**config.mk**
```make
export PLATFORM = ihp-sg13g2
export DESIGN_NAME = ex_issue_stage_flat
export DESIGN_NICKNAME = d
export VERILOG_FILES = /design/src/rtl/ex_issue_stage_if.sv /design/src/rtl/ex_issue_stage.sv /design/src/flat_wrapper.sv
export SDC_FILE = /design/constraint.sdc
export NUM_CORES = 1
export LEC_CHECK = 0
export BUFFER_PORTS_ARGS = -buffer_cell sg13g2_buf_4
export CORE_ASPECT_RATIO = 2
export CORE_MARGIN = 25
export CORE_UTILIZATION = 35
export CTS_BUF_LIST = sg13g2_buf_8
export CTS_CLUSTER_SIZE = 7
export DETAILED_ROUTE_END_ITERATION = 10
export GPL_ROUTABILITY_DRIVEN = 0
export PLACE_DENSITY = 0.69
export SETUP_SLACK_MARGIN = 0.02
export SLEW_MARGIN = 20
export SYNTH_ARGS = -nofsm -noshare
export SYNTH_HDL_FRONTEND = slang
export SYNTH_SLANG_ARGS = --single-unit
```
**constraint.sdc**
```tcl
create_clock -name clk -period 2.15 [get_ports clk]
set_input_delay 0.43 -clock clk [delete_from_list [all_inputs] [get_ports clk]]
set_output_delay 0.43 -clock clk [all_outputs]
set_load 0.01 [all_outputs]
```
**src/rtl/ex_issue_stage_if.sv**
```systemverilog
// ALU-side bundle driven by the ID/EX issue stage: registered control plus forwarded operands.
interface ex_issue_stage_if;
    logic        ex_valid;
    logic [31:0] alu_r1;
    logic [31:0] alu_r2;
    logic [31:0] alu_imm;
    logic [4:0]  alu_shamt;
    logic [3:0]  alu_op;
    logic        alu_src;
    logic        alu_sl;
    logic        alu_v;
    logic        alu_lui;
    logic        alu_slez;
    logic [4:0]  ex_rd;
    logic        ex_regwrite;
    logic        ex_memread;
    logic [31:0] ex_store_data;

    modport master (
        output ex_valid, alu_r1, alu_r2, alu_imm, alu_shamt, alu_op,
               alu_src, alu_sl, alu_v, alu_lui, alu_slez,
               ex_rd, ex_regwrite, ex_memread, ex_store_data
    );

    modport slave (
        input  ex_valid, alu_r1, alu_r2, alu_imm, alu_shamt, alu_op,
               alu_src, alu_sl, alu_v, alu_lui, alu_slez,
               ex_rd, ex_regwrite, ex_memread, ex_store_data
    );
endinterface

```
**src/rtl/ex_issue_stage.sv**
```systemverilog
// ID/EX pipeline register with load-use stall, bubble insertion, flush handling
// and EX/MEM + MEM/WB operand forwarding toward the ALU.
module ex_issue_stage #(
    parameter int unsigned CNT_W = 16
) (
    input  logic             clk,
    input  logic             rst_n,
    input  logic             id_valid,
    input  logic [4:0]       id_rs,
    input  logic [4:0]       id_rt,
    input  logic             id_use_rs,
    input  logic             id_use_rt,
    input  logic [31:0]      id_rs_data,
    input  logic [31:0]      id_rt_data,
    input  logic [31:0]      id_imm,
    input  logic [4:0]       id_shamt,
    input  logic [3:0]       id_aluop,
    input  logic             id_alusrc,
    input  logic             id_sl,
    input  logic             id_v,
    input  logic             id_lui,
    input  logic             id_slez,
    input  logic [4:0]       id_rd,
    input  logic             id_regwrite,
    input  logic             id_memread,
    input  logic             flush,
    input  logic             exmem_regwrite,
    input  logic [4:0]       exmem_rd,
    input  logic [31:0]      exmem_result,
    input  logic             memwb_regwrite,
    input  logic [4:0]       memwb_rd,
    input  logic [31:0]      memwb_data,
    output logic             stall_id,
    output logic [CNT_W-1:0] bubble_cnt,
    ex_issue_stage_if.master alu_bus
);

    localparam int unsigned DATA_W = 32;
    localparam int unsigned REG_W  = 5;
    localparam int unsigned OP_W   = 4;

    typedef struct packed {
        logic              valid;
        logic [REG_W-1:0]  rs;
        logic [REG_W-1:0]  rt;
        logic [DATA_W-1:0] rs_data;
        logic [DATA_W-1:0] rt_data;
        logic [DATA_W-1:0] imm;
        logic [REG_W-1:0]  shamt;
        logic [OP_W-1:0]   aluop;
        logic              alusrc;
        logic              sl;
        logic              v;
        logic              lui;
        logic              slez;
        logic [REG_W-1:0]  rd;
        logic              regwrite;
        logic              memread;
    } ex_reg_t;

    ex_reg_t           ex_q, ex_d;
    logic [CNT_W-1:0]  bubble_cnt_q, bubble_cnt_d;
    logic [DATA_W-1:0] fwd_rs, fwd_rt;
    logic              wb_hit_rs, wb_hit_rt;

    // Load-use hazard against the load currently in EX.
    always_comb begin
        stall_id = ex_q.valid && ex_q.memread && (ex_q.rd != '0) && id_valid &&
                   ((id_use_rs && (id_rs == ex_q.rd)) || (id_use_rt && (id_rt == ex_q.rd)));
    end

    // Next EX contents: ID fields, demoted to a bubble on flush, stall or idle ID.
    always_comb begin
        ex_d         = '0;
        bubble_cnt_d = bubble_cnt_q;
        wb_hit_rs    = memwb_regwrite && (memwb_rd != '0) && (memwb_rd == id_rs);
        wb_hit_rt    = memwb_regwrite && (memwb_rd != '0) && (memwb_rd == id_rt);

        ex_d.rs       = id_rs;
        ex_d.rt       = id_rt;
        ex_d.rs_data  = wb_hit_rs ? memwb_data : id_rs_data;
        ex_d.rt_data  = wb_hit_rt ? memwb_data : id_rt_data;
        ex_d.imm      = id_imm;
        ex_d.shamt    = id_shamt;
        ex_d.aluop    = id_aluop;
        ex_d.alusrc   = id_alusrc;
        ex_d.sl       = id_sl;
        ex_d.v        = id_v;
        ex_d.lui      = id_lui;
        ex_d.slez     = id_slez;
        ex_d.rd       = id_rd;
        ex_d.valid    = id_valid;
        ex_d.regwrite = id_valid && id_regwrite;
        ex_d.memread  = id_valid && id_memread;

        if (flush || stall_id) begin
            ex_d.valid    = 1'b0;
            ex_d.regwrite = 1'b0;
            ex_d.memread  = 1'b0;
            if (bubble_cnt_q != '1) begin
                bubble_cnt_d = bubble_cnt_q + CNT_W'(1);
            end
        end
    end

    always_ff @(posedge clk) begin
        if (!rst_n) begin
            ex_q         <= '0;
            bubble_cnt_q <= '0;
        end else begin
            ex_q         <= ex_d;
            bubble_cnt_q <= bubble_cnt_d;
        end
    end

    // Operand forwarding: EX/MEM beats MEM/WB; register $0 is never forwarded.
    always_comb begin
        fwd_rs = ex_q.rs_data;
        fwd_rt = ex_q.rt_data;
        if (exmem_regwrite && (exmem_rd != '0) && (exmem_rd == ex_q.rs)) begin
            fwd_rs = exmem_result;
        end else if (memwb_regwrite && (memwb_rd != '0) && (memwb_rd == ex_q.rs)) begin
            fwd_rs = memwb_data;
        end
        if (exmem_regwrite && (exmem_rd != '0) && (exmem_rd == ex_q.rt)) begin
            fwd_rt = exmem_result;
        end else if (memwb_regwrite && (memwb_rd != '0) && (memwb_rd == ex_q.rt)) begin
            fwd_rt = memwb_data;
        end
    end

    assign bubble_cnt            = bubble_cnt_q;
    assign alu_bus.ex_valid      = ex_q.valid;
    assign alu_bus.alu_r1        = fwd_rs;
    assign alu_bus.alu_r2        = fwd_rt;
    assign alu_bus.ex_store_data = fwd_rt;
    assign alu_bus.alu_imm       = ex_q.imm;
    assign alu_bus.alu_shamt     = ex_q.shamt;
    assign alu_bus.alu_op        = ex_q.aluop;
    assign alu_bus.alu_src       = ex_q.alusrc;
    assign alu_bus.alu_sl        = ex_q.sl;
    assign alu_bus.alu_v         = ex_q.v;
    assign alu_bus.alu_lui       = ex_q.lui;
    assign alu_bus.alu_slez      = ex_q.slez;
    assign alu_bus.ex_rd         = ex_q.rd;
    assign alu_bus.ex_regwrite   = ex_q.regwrite;
    assign alu_bus.ex_memread    = ex_q.memread;

endmodule

```
**src/flat_wrapper.sv**
```systemverilog
// flat-port wrapper written by rule: the top's interface ports become plain ports
module ex_issue_stage_flat 
#(
    parameter int unsigned CNT_W = 16
)
  (clk, rst_n, id_valid, id_rs, id_rt, id_use_rs, id_use_rt, id_rs_data, id_rt_data, id_imm, id_shamt, id_aluop, id_alusrc, id_sl, id_v, id_lui, id_slez, id_rd, id_regwrite, id_memread, flush, exmem_regwrite, exmem_rd, exmem_result, memwb_regwrite, memwb_rd, memwb_data, stall_id, bubble_cnt, alu_bus_ex_valid, alu_bus_alu_r1, alu_bus_alu_r2, alu_bus_alu_imm, alu_bus_alu_shamt, alu_bus_alu_op, alu_bus_alu_src, alu_bus_alu_sl, alu_bus_alu_v, alu_bus_alu_lui, alu_bus_alu_slez, alu_bus_ex_rd, alu_bus_ex_regwrite, alu_bus_ex_memread, alu_bus_ex_store_data);
  ex_issue_stage_if alu_bus_i ();
  input  logic clk;
  input  logic rst_n;
  input  logic id_valid;
  input  logic [4:0] id_rs;
  input  logic [4:0] id_rt;
  input  logic id_use_rs;
  input  logic id_use_rt;
  input  logic [31:0] id_rs_data;
  input  logic [31:0] id_rt_data;
  input  logic [31:0] id_imm;
  input  logic [4:0] id_shamt;
  input  logic [3:0] id_aluop;
  input  logic id_alusrc;
  input  logic id_sl;
  input  logic id_v;
  input  logic id_lui;
  input  logic id_slez;
  input  logic [4:0] id_rd;
  input  logic id_regwrite;
  input  logic id_memread;
  input  logic flush;
  input  logic exmem_regwrite;
  input  logic [4:0] exmem_rd;
  input  logic [31:0] exmem_result;
  input  logic memwb_regwrite;
  input  logic [4:0] memwb_rd;
  input  logic [31:0] memwb_data;
  output logic stall_id;
  output logic [CNT_W-1:0] bubble_cnt;
  output wire logic [$bits(alu_bus_i.ex_valid)-1:0] alu_bus_ex_valid;
  output wire logic [$bits(alu_bus_i.alu_r1)-1:0] alu_bus_alu_r1;
  output wire logic [$bits(alu_bus_i.alu_r2)-1:0] alu_bus_alu_r2;
  output wire logic [$bits(alu_bus_i.alu_imm)-1:0] alu_bus_alu_imm;
  output wire logic [$bits(alu_bus_i.alu_shamt)-1:0] alu_bus_alu_shamt;
  output wire logic [$bits(alu_bus_i.alu_op)-1:0] alu_bus_alu_op;
  output wire logic [$bits(alu_bus_i.alu_src)-1:0] alu_bus_alu_src;
  output wire logic [$bits(alu_bus_i.alu_sl)-1:0] alu_bus_alu_sl;
  output wire logic [$bits(alu_bus_i.alu_v)-1:0] alu_bus_alu_v;
  output wire logic [$bits(alu_bus_i.alu_lui)-1:0] alu_bus_alu_lui;
  output wire logic [$bits(alu_bus_i.alu_slez)-1:0] alu_bus_alu_slez;
  output wire logic [$bits(alu_bus_i.ex_rd)-1:0] alu_bus_ex_rd;
  output wire logic [$bits(alu_bus_i.ex_regwrite)-1:0] alu_bus_ex_regwrite;
  output wire logic [$bits(alu_bus_i.ex_memread)-1:0] alu_bus_ex_memread;
  output wire logic [$bits(alu_bus_i.ex_store_data)-1:0] alu_bus_ex_store_data;
  assign alu_bus_ex_valid = alu_bus_i.ex_valid;
  assign alu_bus_alu_r1 = alu_bus_i.alu_r1;
  assign alu_bus_alu_r2 = alu_bus_i.alu_r2;
  assign alu_bus_alu_imm = alu_bus_i.alu_imm;
  assign alu_bus_alu_shamt = alu_bus_i.alu_shamt;
  assign alu_bus_alu_op = alu_bus_i.alu_op;
  assign alu_bus_alu_src = alu_bus_i.alu_src;
  assign alu_bus_alu_sl = alu_bus_i.alu_sl;
  assign alu_bus_alu_v = alu_bus_i.alu_v;
  assign alu_bus_alu_lui = alu_bus_i.alu_lui;
  assign alu_bus_alu_slez = alu_bus_i.alu_slez;
  assign alu_bus_ex_rd = alu_bus_i.ex_rd;
  assign alu_bus_ex_regwrite = alu_bus_i.ex_regwrite;
  assign alu_bus_ex_memread = alu_bus_i.ex_memread;
  assign alu_bus_ex_store_data = alu_bus_i.ex_store_data;
  ex_issue_stage #(.CNT_W(CNT_W)) u_core (.clk(clk), .rst_n(rst_n), .id_valid(id_valid), .id_rs(id_rs), .id_rt(id_rt), .id_use_rs(id_use_rs), .id_use_rt(id_use_rt), .id_rs_data(id_rs_data), .id_rt_data(id_rt_data), .id_imm(id_imm), .id_shamt(id_shamt), .id_aluop(id_aluop), .id_alusrc(id_alusrc), .id_sl(id_sl), .id_v(id_v), .id_lui(id_lui), .id_slez(id_slez), .id_rd(id_rd), .id_regwrite(id_regwrite), .id_memread(id_memread), .flush(flush), .exmem_regwrite(exmem_regwrite), .exmem_rd(exmem_rd), .exmem_result(exmem_result), .memwb_regwrite(memwb_regwrite), .memwb_rd(memwb_rd), .memwb_data(memwb_data), .stall_id(stall_id), .bubble_cnt(bubble_cnt), .alu_bus(alu_bus_i));
endmodule
```
# Word-level counts from Yosys, hierarchy flattened
# Cells that the tools add are included.
# word_totals
ff_bits,144
input_bits,209
wordCells,57
# op_classes
n_addsub,1
n_eq_ne,9
muxes,6
bitwise_logic,1
reduce_logical,23
# ops
operator,n
32-bit 2-to-1 mux,6
5-bit equality test,8
"16-bit by 1-bit adder with 16-bit output, second input constant",1
1-bit logical AND,16
"16-bit != test, second input constant",1
5-bit nonzero test,3
1-bit logical OR,2
2-bit AND reduction,1
2-bit OR reduction,1
1-bit inverter,1

# Logic depth before layout (Yosys ltp)
# Gate-level depths: netlist of run 1.
# depth
word_depth,6
ltp_mapped,10
ltp_nobuf,6

# Worst setup path after synthesis of run 1
# OpenSTA, ideal clock, no wires.
# synth_timing
path_kind,input -> output
start,input memwb_rd[3]
end,output alu_bus_ex_store_data[23]
arrival_ps,1531
setup_slack_ps,189
stages,10
cell_sequence,buf_2 > or4_1 > o21ai_1 > nor4_1 > buf_4 > buf_2 > nor2b_1 > a21oi_1 > o21ai_1 > buf_1
# synth_via
elab_chain_cells,5
# synth_lines
item,line_no,source
"start, declared",flat_wrapper.sv:33,input logic [4:0] memwb_rd;
5-bit nonzero test,ex_issue_stage.sv:127,end else if (memwb_regwrite && (memwb_rd != '0) && (memwb_rd == ex_q.rt)) begin
1-bit logical AND,ex_issue_stage.sv:127,
1-bit logical AND *,ex_issue_stage.sv:127,
32-bit 2-to-1 mux *,ex_issue_stage.sv:127,
32-bit 2-to-1 mux *,ex_issue_stage.sv:125,if (exmem_regwrite && (exmem_rd != '0) && (exmem_rd == ex_q.rt)) begin
"end, declared",flat_wrapper.sv:51,output wire logic [$bits(alu_bus_i.ex_store_data)-1:0] alu_bus_ex_store_data;
# Mark *: on every way between the ends. The rest lies on a longest branch, timed or not.

# Worst setup path in the final report of run 1
# layout_timing
start,input memwb_rd[3]
end,output alu_bus_alu_r1[31]
# layout_via
elab_chain_cells,5
# layout_lines
item,line_no,source
5-bit nonzero test,ex_issue_stage.sv:122,end else if (memwb_regwrite && (memwb_rd != '0) && (memwb_rd == ex_q.rs)) begin
1-bit logical AND,ex_issue_stage.sv:122,
1-bit logical AND *,ex_issue_stage.sv:122,
32-bit 2-to-1 mux *,ex_issue_stage.sv:122,
32-bit 2-to-1 mux *,ex_issue_stage.sv:120,if (exmem_regwrite && (exmem_rd != '0) && (exmem_rd == ex_q.rs)) begin
"end, declared",flat_wrapper.sv:38,output wire logic [$bits(alu_bus_i.alu_r1)-1:0] alu_bus_alu_r1;
# Marks and branches as above.

==> results.cfg, run 1 <==
[power]
peakVddDrop_mv = 8.750
p_per_area_nw_per_um2 = 321.4
power_frac_comb = 0.122
clkPwrFrac = 0.355
p_int_w = 0.005962
p_seq_frac = 0.523
swShare = 0.1773
power_switching_w = 0.001285
power_w = 0.007248
leakage_nw = 1285

[timing]
hold-worst-slack_ns = 0.2644
relSlewSlack = 0.8502
fin_crit_sh = 0.9598
worst_slew_pin_slew_ns = 0.3757
fanout_violations = 1
max_freq_mhz = 484.6
period_needed_ns = 2.064
worst_slack_ns = 0.08635
grt_setup_unrepaired = yes
finalHoldViolCount = 0
finalSetupViolCount = 0
drv_slew = 0
fin_tns_setup_ns = 0
fin_skew_ns = 0.01008

[worst_setup_path]
arrival_ns = 1.63
r2r_start = u_core.bubble_cnt[0]$_SDFFE_PN0P_
critPathLaunchType = input pin
worstSetupPathType = input pin to primary output
cp_common_cell = buf_8
cp_cell_sequence = buf_8 -> or4_1 -> o21ai_1 -> buf_1 -> nor4_2 -> buf_8 -> buf_8 -> buf_4 -> nor2b_2 -> a21oi_2 -> o21ai_1 -> buf_4
crit_fanout = 7
startpoint = memwb_rd[3]
r2r_slack_ns = 0.45
crit_slowest_cell = or4_1
worstPathRequired_ns = 1.72
r2r_end = u_core.bubble_cnt[3]$_SDFFE_PN0P_
ff2ff_path_depth = 8
cpPeakStageDelay_ns = 0.20
crit_path_end_kind = primary output

[worst_hold_path]
worstHoldEndpoint = u_core.alu_bus.alu_imm[10]$_SDFF_PN0_
min_path_cells = 2
hold_path_class = input pin to register
hp-start = id_imm[10]

[clock_tree]
cts_hold_buf = 0
cts_root_buf = buf_8
clock_sink_count = 144
htree_num_levels = 5
clkLatencyLatePin_ns = 0.32
clkTransAtPathRegs_ns = 0.02
tritoncts = done
cts-buffers-inserted = 49
clock_path_buffers = 3

[yosys]
synth_cell_types = 27
synth-compound-area-share = 0.1431
syn_inst = 951
synth_sequential_area_ratio = 0.4950
ys_ff_latch = 144
synth_mux_area_frac = 0.003819
synth_xor_area_frac = 0.04278
synth_warnings = 1
synth_largest_area_cell = dfrbpq_1
synth.area.top_cells = dfrbpq_1 (49%), a21oi_1 (8.8%), nand2_1 (6.7%)
avgSynthCellArea_um2 = 14.99
synth_simple_gate_area_frac = 0.2311
netlist_area_um2 = 14250
synth_comb_area_leader = simple AND/OR/NAND/NOR gates
yosysTopAreaCellShare = 0.4950

[floorplan]
core-area_um2 = 40280
num_tap_cells = 0
die_y_um = 335.4
fp-row-count = 75
io_pins = 376
initial_core_util = 0.3538
die_area_um2 = 64620
die_w_um = 192.7

[route]
top_layer = Metal4
wl_metal4_um = 982
drt-total-wl_mm = 42.17
wl_metal2_mm = 22.17
routed_via_density = 4.993
drc_errors = 0
drtIter0Drc = 435
num_vias = 7499
wl_per_cell_um = 28.08
drt_first_pass_iters = 4
ant_nets = 0
wl_metal3_mm = 19.02

[status]
violations = fanout limit
status = finished with violations

[layout]
regArea_um2 = 7056
syn2layout_area_growth_pct = 58.24
nFillCells = 2279
finalNetCount = 1697
final_layout_size_suffix_gt1_frac = 0.3489
multi_input_area_um2 = 6218
final_cells = 1502
diodes = 0

[global_routing]
grt_pass1_vias = 7693
antenna_found_initial = 0
grt_first_pass_wirelength_mm = 60.51
grt-ovfl-total = 0
grt_max_degree = 17
grt_util_all_layers = 0.08692

[place]
dp_cells = 1430
post-place-ws_ns = 0.03652
numPortBuffers = 375
hpwl_mm = 35.48

[job]
drv_cap = 0
==> state kept, by name, summed over array words and instances (netlist names), 4 cells and up <==
signal	flops
u_core.alu_bus.alu_imm	32
u_core.alu_bus.alu_op	4
u_core.alu_bus.alu_shamt	5
u_core.alu_bus.ex_rd	5
u_core.bubble_cnt	16
u_core.ex_q	74
==> cell usage after synthesis <==
master,instances
a21o_1,10
a21oi_1,139
a221oi_1,1
a22oi_1,1
and2_1,72
and4_1,2
buf_1,114
buf_2,24
buf_4,5
dfrbpq_1,144
inv_1,14
mux2_1,3
nand2_1,131
nand2b_1,64
nand3_1,20
nand4_1,6
nor2_1,9
nor2b_1,65
nor3_1,2
nor3_2,1
nor4_1,9
o21ai_1,69
or4_1,2
or4_2,1
tiehi,1
xnor2_1,22
xor2_1,20
==> worst max-delay path by stage <==
stage | to | slack (ns) | cells past startpoint
2_1_floorplan | alu_bus_ex_store_data[23] | 0.19 | 10
3_3_place_gp | alu_bus_ex_store_data[28] | 0.05 | 10
3_5_place_dp | alu_bus_alu_r2[19] | 0.04 | 10
4_1_cts | alu_bus_alu_r1[30] | 0.05 | 9
5_1_grt | alu_bus_ex_store_data[28] | -0.01 | 9
6_report | alu_bus_alu_r1[31] | 0.09 | 12
==> layout by cell type (no fill, tap or decap), types with 2 or more instances in the layout <==
| master | instances |
|---|---|
| buf_4 | 379 |
| nor3_1 | 2 |
| or4_1 | 2 |
| nor2b_2 | 16 |
| nor4_1 | 5 |
| o21ai_1 | 69 |
| inv_1 | 30 |
| xnor2_1 | 22 |
| nor2_1 | 9 |
| buf_1 | 56 |
| a21oi_2 | 22 |
| dfrbpq_1 | 143 |
| buf_8 | 74 |
| and4_1 | 2 |
| a21oi_1 | 117 |
| a21o_1 | 10 |
| buf_16 | 5 |
| and2_1 | 72 |
| tiehi | 144 |
| nand2_1 | 131 |
| nand4_1 | 6 |
| nor4_2 | 4 |
| nand3_1 | 20 |
| buf_2 | 21 |
| nand2b_1 | 64 |
| mux2_1 | 3 |
| xor2_1 | 20 |
| nor2b_1 | 49 |
==> stage by stage <==
step	utilization	area (um2)
after floorplan	-	15290
after global placement	0.5153	20750
after detailed placement	0.5153	20750
after CTS	0.5464	22010
after global routing	0.5599	22550
final	0.5599	22550
==> critical path: cells and delay by family <==
family | cells | cell delay (ns)
simple gates | 3 | 0.31
compound gates | 3 | 0.31
buf+inv | 6 | 0.58
==> cell type report <==
class                   instances  share of cell area
inverters                      14            0.003379
tie cells                     144             0.04634
flip-flops and latches        144              0.3129
multi-input cells             649              0.2757
repair buffers                486              0.3066
clock inverters                16            0.003862
clock buffers                  49             0.05125
==> power groups by stage <==
stage / registers, W / logic [W] / clock network (W)
floorplan: 0.00380 / 0.000340 / 0
global placement: 0.00381 / 0.000848 / 0
detailed placement: 0.00381 / 0.000857 / 0
CTS: 0.00379 / 0.000862 / 0.00262
global route: 0.00379 / 0.000964 / 0.00276
finish: 0.00379 / 0.000886 / 0.00257
==> per-layer routing <==
layer	vias up	track usage
Metal5	-	0
Metal3	125	0.1370
Metal2	3277	0.2186
Metal1	4097	-
Metal4	0	0
==> repair_timing <==
| item | CTS | global route |
|---|---|---|
| gates resized for setup | 1 | 76 |
| pin swaps | 0 | 41 |
| setup buffers | 0 | 9 |
| endpoints found under the setup margin | 14 | 95 |
==> logic make-up (layout without fill, tap and decap cells) <==
logic type,count (synthesis),in the layout
AND/OR/NAND/NOR,384,384
XOR/XNOR,42,42
multiplexers,3,3
other,1,144
flip-flops,144,144
buffers and inverters,157,565
AO/OA/AOI/OAI,220,220
Power figures use the tool's default switching activity.
==> inputs of run 2 (changes only) <==
--- a/config.mk
+++ b/config.mk
@@ -8,13 +8,14 @@
 export BUFFER_PORTS_ARGS = -buffer_cell sg13g2_buf_4
 export CORE_ASPECT_RATIO = 2
 export CORE_MARGIN = 25
-export CORE_UTILIZATION = 35
+export CORE_UTILIZATION = 30
 export CTS_BUF_LIST = sg13g2_buf_8
 export CTS_CLUSTER_SIZE = 7
 export DETAILED_ROUTE_END_ITERATION = 10
 export GPL_ROUTABILITY_DRIVEN = 0
-export PLACE_DENSITY = 0.69
-export SETUP_SLACK_MARGIN = 0.02
+export PLACE_DENSITY = 0.62
+export SETUP_SLACK_MARGIN = 0.1
+export SKIP_LAST_GASP = 1
 export SLEW_MARGIN = 20
 export SYNTH_ARGS = -nofsm -noshare
 export SYNTH_HDL_FRONTEND = slang
==> run 2 against run 1 <==
  * The flow still finishes with violations (fanout limit)
  * Hold slack hardly changed
  * Cell count is 1.5% higher
  * Sequential share of layout area is 1.2 points lower
  * Global-route usage is 0.82 points lower
  * Cell area is 3.9% higher
  * Die area is 13% higher
  * Via count is 0.20% higher
  * Combinational power is 5.0% higher
  * Count of clock-buffer cells in the layout stayed put
  * Critical path depth is 1 higher
  * Wire length is 4.2% higher
  * Utilization is 6.1 points lower
  * Critical endpoint is now alu_bus_alu_r2[25]
==> results.cfg, run 2 (synthesis gave the netlist of run 1 again) <==
[status]
status = finished with violations
violations = fanout limit

[worst_setup_path]
worstSetupPathType = input pin to primary output
r2r_start = u_core.bubble_cnt[0]$_SDFFE_PN0P_
r2r_slack_ns = 0.42
ff2ff_path_depth = 8
crit_path_end_kind = primary output
crit_fanout = 7
cpPeakStageDelay_ns = 0.20
cp_num_buf_inv = 7
cp_cell_sequence = buf_16 -> or4_1 -> o21ai_1 -> buf_2 -> nor4_2 -> buf_8 -> buf_1 -> buf_8 -> nor2b_1 -> a21oi_1 -> o21ai_1 -> buf_2 -> buf_4
critPathLaunchType = input pin
path_depth = 13
cpLargestDelayFamily = buffers and inverters
arrival_ns = 1.63
r2r_end = u_core.bubble_cnt[1]$_SDFFE_PN0P_
worstPathRequired_ns = 1.72
crit_slowest_cell = or4_1

[floorplan]
core-area_um2 = 47030
fp-row-count = 81
die_w_um = 204.1
io_pins = 376
initial_core_util = 0.3030
die_y_um = 358.2
die_area_um2 = 73120
num_tap_cells = 0

[clock_tree]
clock_path_buffers = 3
clkTransAtPathRegs_ns = 0.03
htree_num_levels = 5
cts-buffers-inserted = 49
clock_sink_count = 144
tritoncts = done
cts_root_buf = buf_8
clkLatencyLatePin_ns = 0.31

[power]
leakage_nw = 1681
swShare = 0.1787
p_seq_frac = 0.519
power_switching_w = 0.001305
clkPwrFrac = 0.354
power_frac_comb = 0.127
p_per_area_nw_per_um2 = 311.5
peakVddDrop_mv = 9.132
p_int_w = 0.005995

[route]
ant_nets = 0
wl_metal3_mm = 21.17
drtIter0Drc = 328
drc_errors = 0
wl_per_cell_um = 28.81
drt-total-wl_mm = 43.94
wl_metal2_mm = 22.32
wl_metal4_um = 442
drt_first_pass_iters = 4
routed_via_density = 4.927
num_vias = 7514

[global_routing]
grt.metal3_usage = 0.1351
grt-busiest-layer = Metal2
grt_max_degree = 17
antenna_found_initial = 0
grt_first_pass_wirelength_mm = 62.06
grt_util_all_layers = 0.07871
metal2_usage = 0.1845
grt_pass1_vias = 7844
grt-ovfl-total = 0
metal4_usage = 0

[timing]
drv_slew = 0
hold-worst-slack_ns = 0.2639
finalSetupViolCount = 0
worst_slack_ns = 0.08672
fin_skew_ns = 0.005769
fanout_violations = 1
worst_slew_pin_slew_ns = 0.3367
grt_setup_unrepaired = yes
fin_tns_setup_ns = 0
finalHoldViolCount = 0
fin_crit_sh = 0.9597
relSlewSlack = 0.8657
max_freq_mhz = 484.7
period_needed_ns = 2.063

[layout]
final_common_cell = buf_4
syn2layout_area_growth_pct = 64.48
finalNetCount = 1720
regMostFlops = u_core.ex_q
diodes = 0
largest_reg_flops = 74
mostFrequentLayoutCells = buf_4 (375), tiehi (144), dfrbpq_1 (139)
final_layout_size_suffix_gt1_frac = 0.3633
nFillCells = 2751

[place]
numPortBuffers = 375
post-place-ws_ns = -0.008512
hpwl_mm = 36.87

[worst_hold_path]
hp-start = id_imm[10]
worstHoldEndpoint = u_core.alu_bus.alu_imm[10]$_SDFF_PN0_
hold_path_class = input pin to register
min_path_cells = 2

[job]
drv_cap = 0
-- run 2: cell count changes in the layout (fill, tap and decap cells not counted), sizes merged --
cell / before / now
buf: 535 / 558
-- run 2: routing by layer --
metal   share of wire  vias up
Metal1              -     4151
Metal2           0.51     3279
Metal3           0.48       84
Metal4          0.010        0
Metal5              0        -
-- run 2: metrics by stage --
step,utilization,cell area [um2],power (W),cells
6_report,0.4985,23440,0.007301,1525
4_1_cts,0.4764,22400,0.007310,1514
3_5_place_dp,0.4407,20720,0.004681,1434
2_1_floorplan,-,15290,0.004144,1094
5_1_grt,0.4985,23440,0.007580,1525
3_3_place_gp,0.4407,20720,0.004670,1434
-- run 2: worst max-delay path by stage --
stage / startpoint / to / slack [ns]
floorplan: memwb_rd[3] / alu_bus_ex_store_data[23] / 0.19
global placement: memwb_rd[3] / alu_bus_alu_r2[28] / 0.04
global route: u_core.ex_q[120]$_SDFF_PN0_ / alu_bus_alu_r2[19] / -0.01
CTS: memwb_rd[0] / alu_bus_ex_store_data[29] / 0.05
finish: memwb_rd[3] / alu_bus_alu_r2[25] / 0.09
detailed placement: memwb_rd[0] / alu_bus_ex_store_data[29] / -0.009
-- run 2: power groups by stage --
stage | Clock, W | Combinational (W) | Sequential (W)
6_report | 0.00258 | 0.000930 | 0.00379
5_1_grt | 0.00277 | 0.00101 | 0.00379
4_1_cts | 0.00263 | 0.000889 | 0.00379
3_5_place_dp | 0 | 0.000866 | 0.00381
3_3_place_gp | 0 | 0.000858 | 0.00381
2_1_floorplan | 0 | 0.000340 | 0.00380
-- run 2: layout make-up --
| type | count | area, um2 | share of cell area |
|---|---|---|---|
| multi-input combinational | 649 | 6294 | 0.2685 |
| clock buffer | 49 | 1156 | 0.04930 |
| tie | 144 | 1045 | 0.04458 |
| clock inverter | 16 | 87.09 | 0.003715 |
| inverter | 14 | 76.20 | 0.003251 |
| timing repair buffer | 509 | 7720 | 0.3293 |
| sequential | 144 | 7063 | 0.3013 |
-- run 2: what timing repair did --
action,CTS,global route
hold buffers,0,0
gates resized for setup,29,124
pin swaps,14,42
setup buffers,15,11
hold endpoints to repair,0,0
setup endpoints to repair,79,123
==> inputs of run 3 (changes only) <==
--- a/config.mk
+++ b/config.mk
@@ -14,6 +14,7 @@
 export DETAILED_ROUTE_END_ITERATION = 10
 export GPL_ROUTABILITY_DRIVEN = 0
 export PLACE_DENSITY = 0.62
+export RECOVER_POWER = 25
 export SETUP_SLACK_MARGIN = 0.1
 export SKIP_LAST_GASP = 1
 export SLEW_MARGIN = 20
==> constraint.sdc (replaced) <==
create_clock -name clk -period 2.6 [get_ports clk]
set_input_delay 0.52 -clock clk [delete_from_list [all_inputs] [get_ports clk]]
set_output_delay 0.52 -clock clk [all_outputs]
set_load 0.01 [all_outputs]
==> run 3 against run 2 <==
  * The run still ends with fanout limit unresolved
  * Register-to-register slack better by 0.46 ns
  * Clock power is 17% lower
  * Sequential power is 17% lower
  * Total power decreased by 18%
  * Die area stayed put
  * Critical path type unchanged
==> results.cfg, run 3 (synthesis gave the netlist of run 1 again) <==
[status]
status = finished with violations
violations = fanout limit

[worst_hold_path]
min_path_cells = 2
hold_path_class = register to register

[floorplan]
fp-row-count = 81
die_area_um2 = 73120
num_tap_cells = 0
initial_core_util = 0.3030
die_y_um = 358.2
io_pins = 376
die_w_um = 204.1
core-area_um2 = 47030

[timing]
grt_setup_unrepaired = yes
drv_slew = 0
period_needed_ns = 2.384
worst_slack_ns = 0.2158
relSlewSlack = 0.8241
fin_skew_ns = 0.007224
worst_slew_pin_slew_ns = 0.4412
max_freq_mhz = 419.4
fin_tns_setup_ns = 0
finalHoldViolCount = 0
fin_crit_sh = 0.9170
fanout_violations = 1
finalSetupViolCount = 0

[clock_tree]
clkTransAtPathRegs_ns = 0.02
tritoncts = done
htree_num_levels = 5
cts_setup_buffers = 0
clock_sink_count = 144
cts_hold_buf = 0
clkLatencyLatePin_ns = 0.31
cts-buffers-inserted = 49
cts_root_buf = buf_8
clock_path_buffers = 3

[worst_setup_path]
critPathLaunchType = input pin
worstPathRequired_ns = 2.08
ff2ff_path_depth = 6
crit_fanout = 8
worstSetupPathType = input pin to primary output
arrival_ns = 1.86
crit_path_end_kind = primary output

[layout]
nFillCells = 2912
finalNetCount = 1686
syn2layout_area_growth_pct = 51.25
regMostFlops = u_core.ex_q
diodes = 0
final_layout_size_suffix_gt1_frac = 0.2797
largest_reg_flops = 74
final_common_cell = buf_4
mostFrequentLayoutCells = buf_4 (346), dfrbpq_1 (144), tiehi (144)

[route]
routed_via_density = 4.845
drt_first_pass_iters = 4
num_vias = 7224
ant_nets = 0
drc_errors = 0
wl_per_cell_um = 28.66
drt-total-wl_mm = 42.73
drtIter0Drc = 353

[power]
peakVddDrop_mv = 4.873
leakage_nw = 1735
p_per_area_nw_per_um2 = 276.7

[place]
post-place-ws_ns = 0.2047
hpwl_mm = 36.82
numPortBuffers = 375

[global_routing]
antenna_found_initial = 0
grt_max_degree = 17
grt_first_pass_wirelength_mm = 60.57
grt_pass1_vias = 7622
grt-ovfl-total = 0
grt_util_all_layers = 0.07716

[job]
drv_cap = 0
==> run 3: changes by cell type in the layout (fill, tap and decap cells not counted), moves of 22 or more <==
cell	change
buf_16	-22
buf_1	+32
buf_4	-29
a21oi_1	+24
a21oi_2	-24
==> run 3: final timing paths <==
kind | slack [ns] | startpoint | end
setup reg to reg | 0.88 | u_core.bubble_cnt[0]$_SDFFE_PN0P_ | u_core.bubble_cnt[12]$_SDFFE_PN0P_
setup / recovery | 0.22 | memwb_rd[3] | alu_bus_alu_r2[27]
hold / removal | 0.34 | u_core.bubble_cnt[15]$_SDFFE_PN0P_ | u_core.bubble_cnt[15]$_SDFFE_PN0P_
hold reg to reg | 0.34 | u_core.bubble_cnt[15]$_SDFFE_PN0P_ | u_core.bubble_cnt[15]$_SDFFE_PN0P_
==> run 3: layer usage <==
layer,vias to the layer above,routed length (um),global-route usage
Metal1,4074,-,-
Metal2,3085,21140,0.1780
Metal3,65,21220,0.1347
Metal4,0,368,0
Metal5,-,0,0
==> run 3: through the flow <==
step | util | total power [W] | hold slack, ns | instance area, um2 | std cells
2_1_floorplan | - | 0.003426 | 0.3170 | 15290 | 1094
3_5_place_dp | 0.4355 | 0.003863 | 0.3352 | 20480 | 1426
4_1_cts | 0.4619 | 0.006028 | 0.3273 | 21720 | 1491
3_3_place_gp | 0.4355 | 0.003853 | 0.3269 | 20480 | 1426
5_1_grt | 0.4584 | 0.006178 | 0.3057 | 21560 | 1491
6_report | 0.4584 | 0.005964 | 0.3432 | 21560 | 1491
==> run 3: worst max-delay path, cell delays in order <==
cell and delay (ns):
buf_4 0.08, or4_1 0.21, o21ai_1 0.20, nor4_2 0.11, buf_8 0.11, buf_2 0.09, buf_1 0.13, nor2b_1 0.07
a21oi_1 0.04, o21ai_1 0.15, buf_4 0.15
==> run 3: final cells by class <==
class	count	area, um2	share of cell area
timing repair buffer	475	6131	0.2844
inverter	14	76.20	0.003535
multi-input combinational	649	6007	0.2787
clock inverter	16	87.09	0.004040
tie	144	1045	0.04848
sequential	144	7054	0.3272
clock buffer	49	1156	0.05361
==> run 3: repair_timing <==
item	4_1_cts	5_1_grt
endpoints found under the hold margin	0	0
setup endpoints to repair	0	10
resized for setup	0	2
==> run 3: where the power goes <==
| group | internal [W] | switching, W |
|---|---|---|
| clock | 0.00140 | 0.000748 |
| combinational | 0.000392 | 0.000297 |
| sequential | 0.00311 | 0.0000234 |
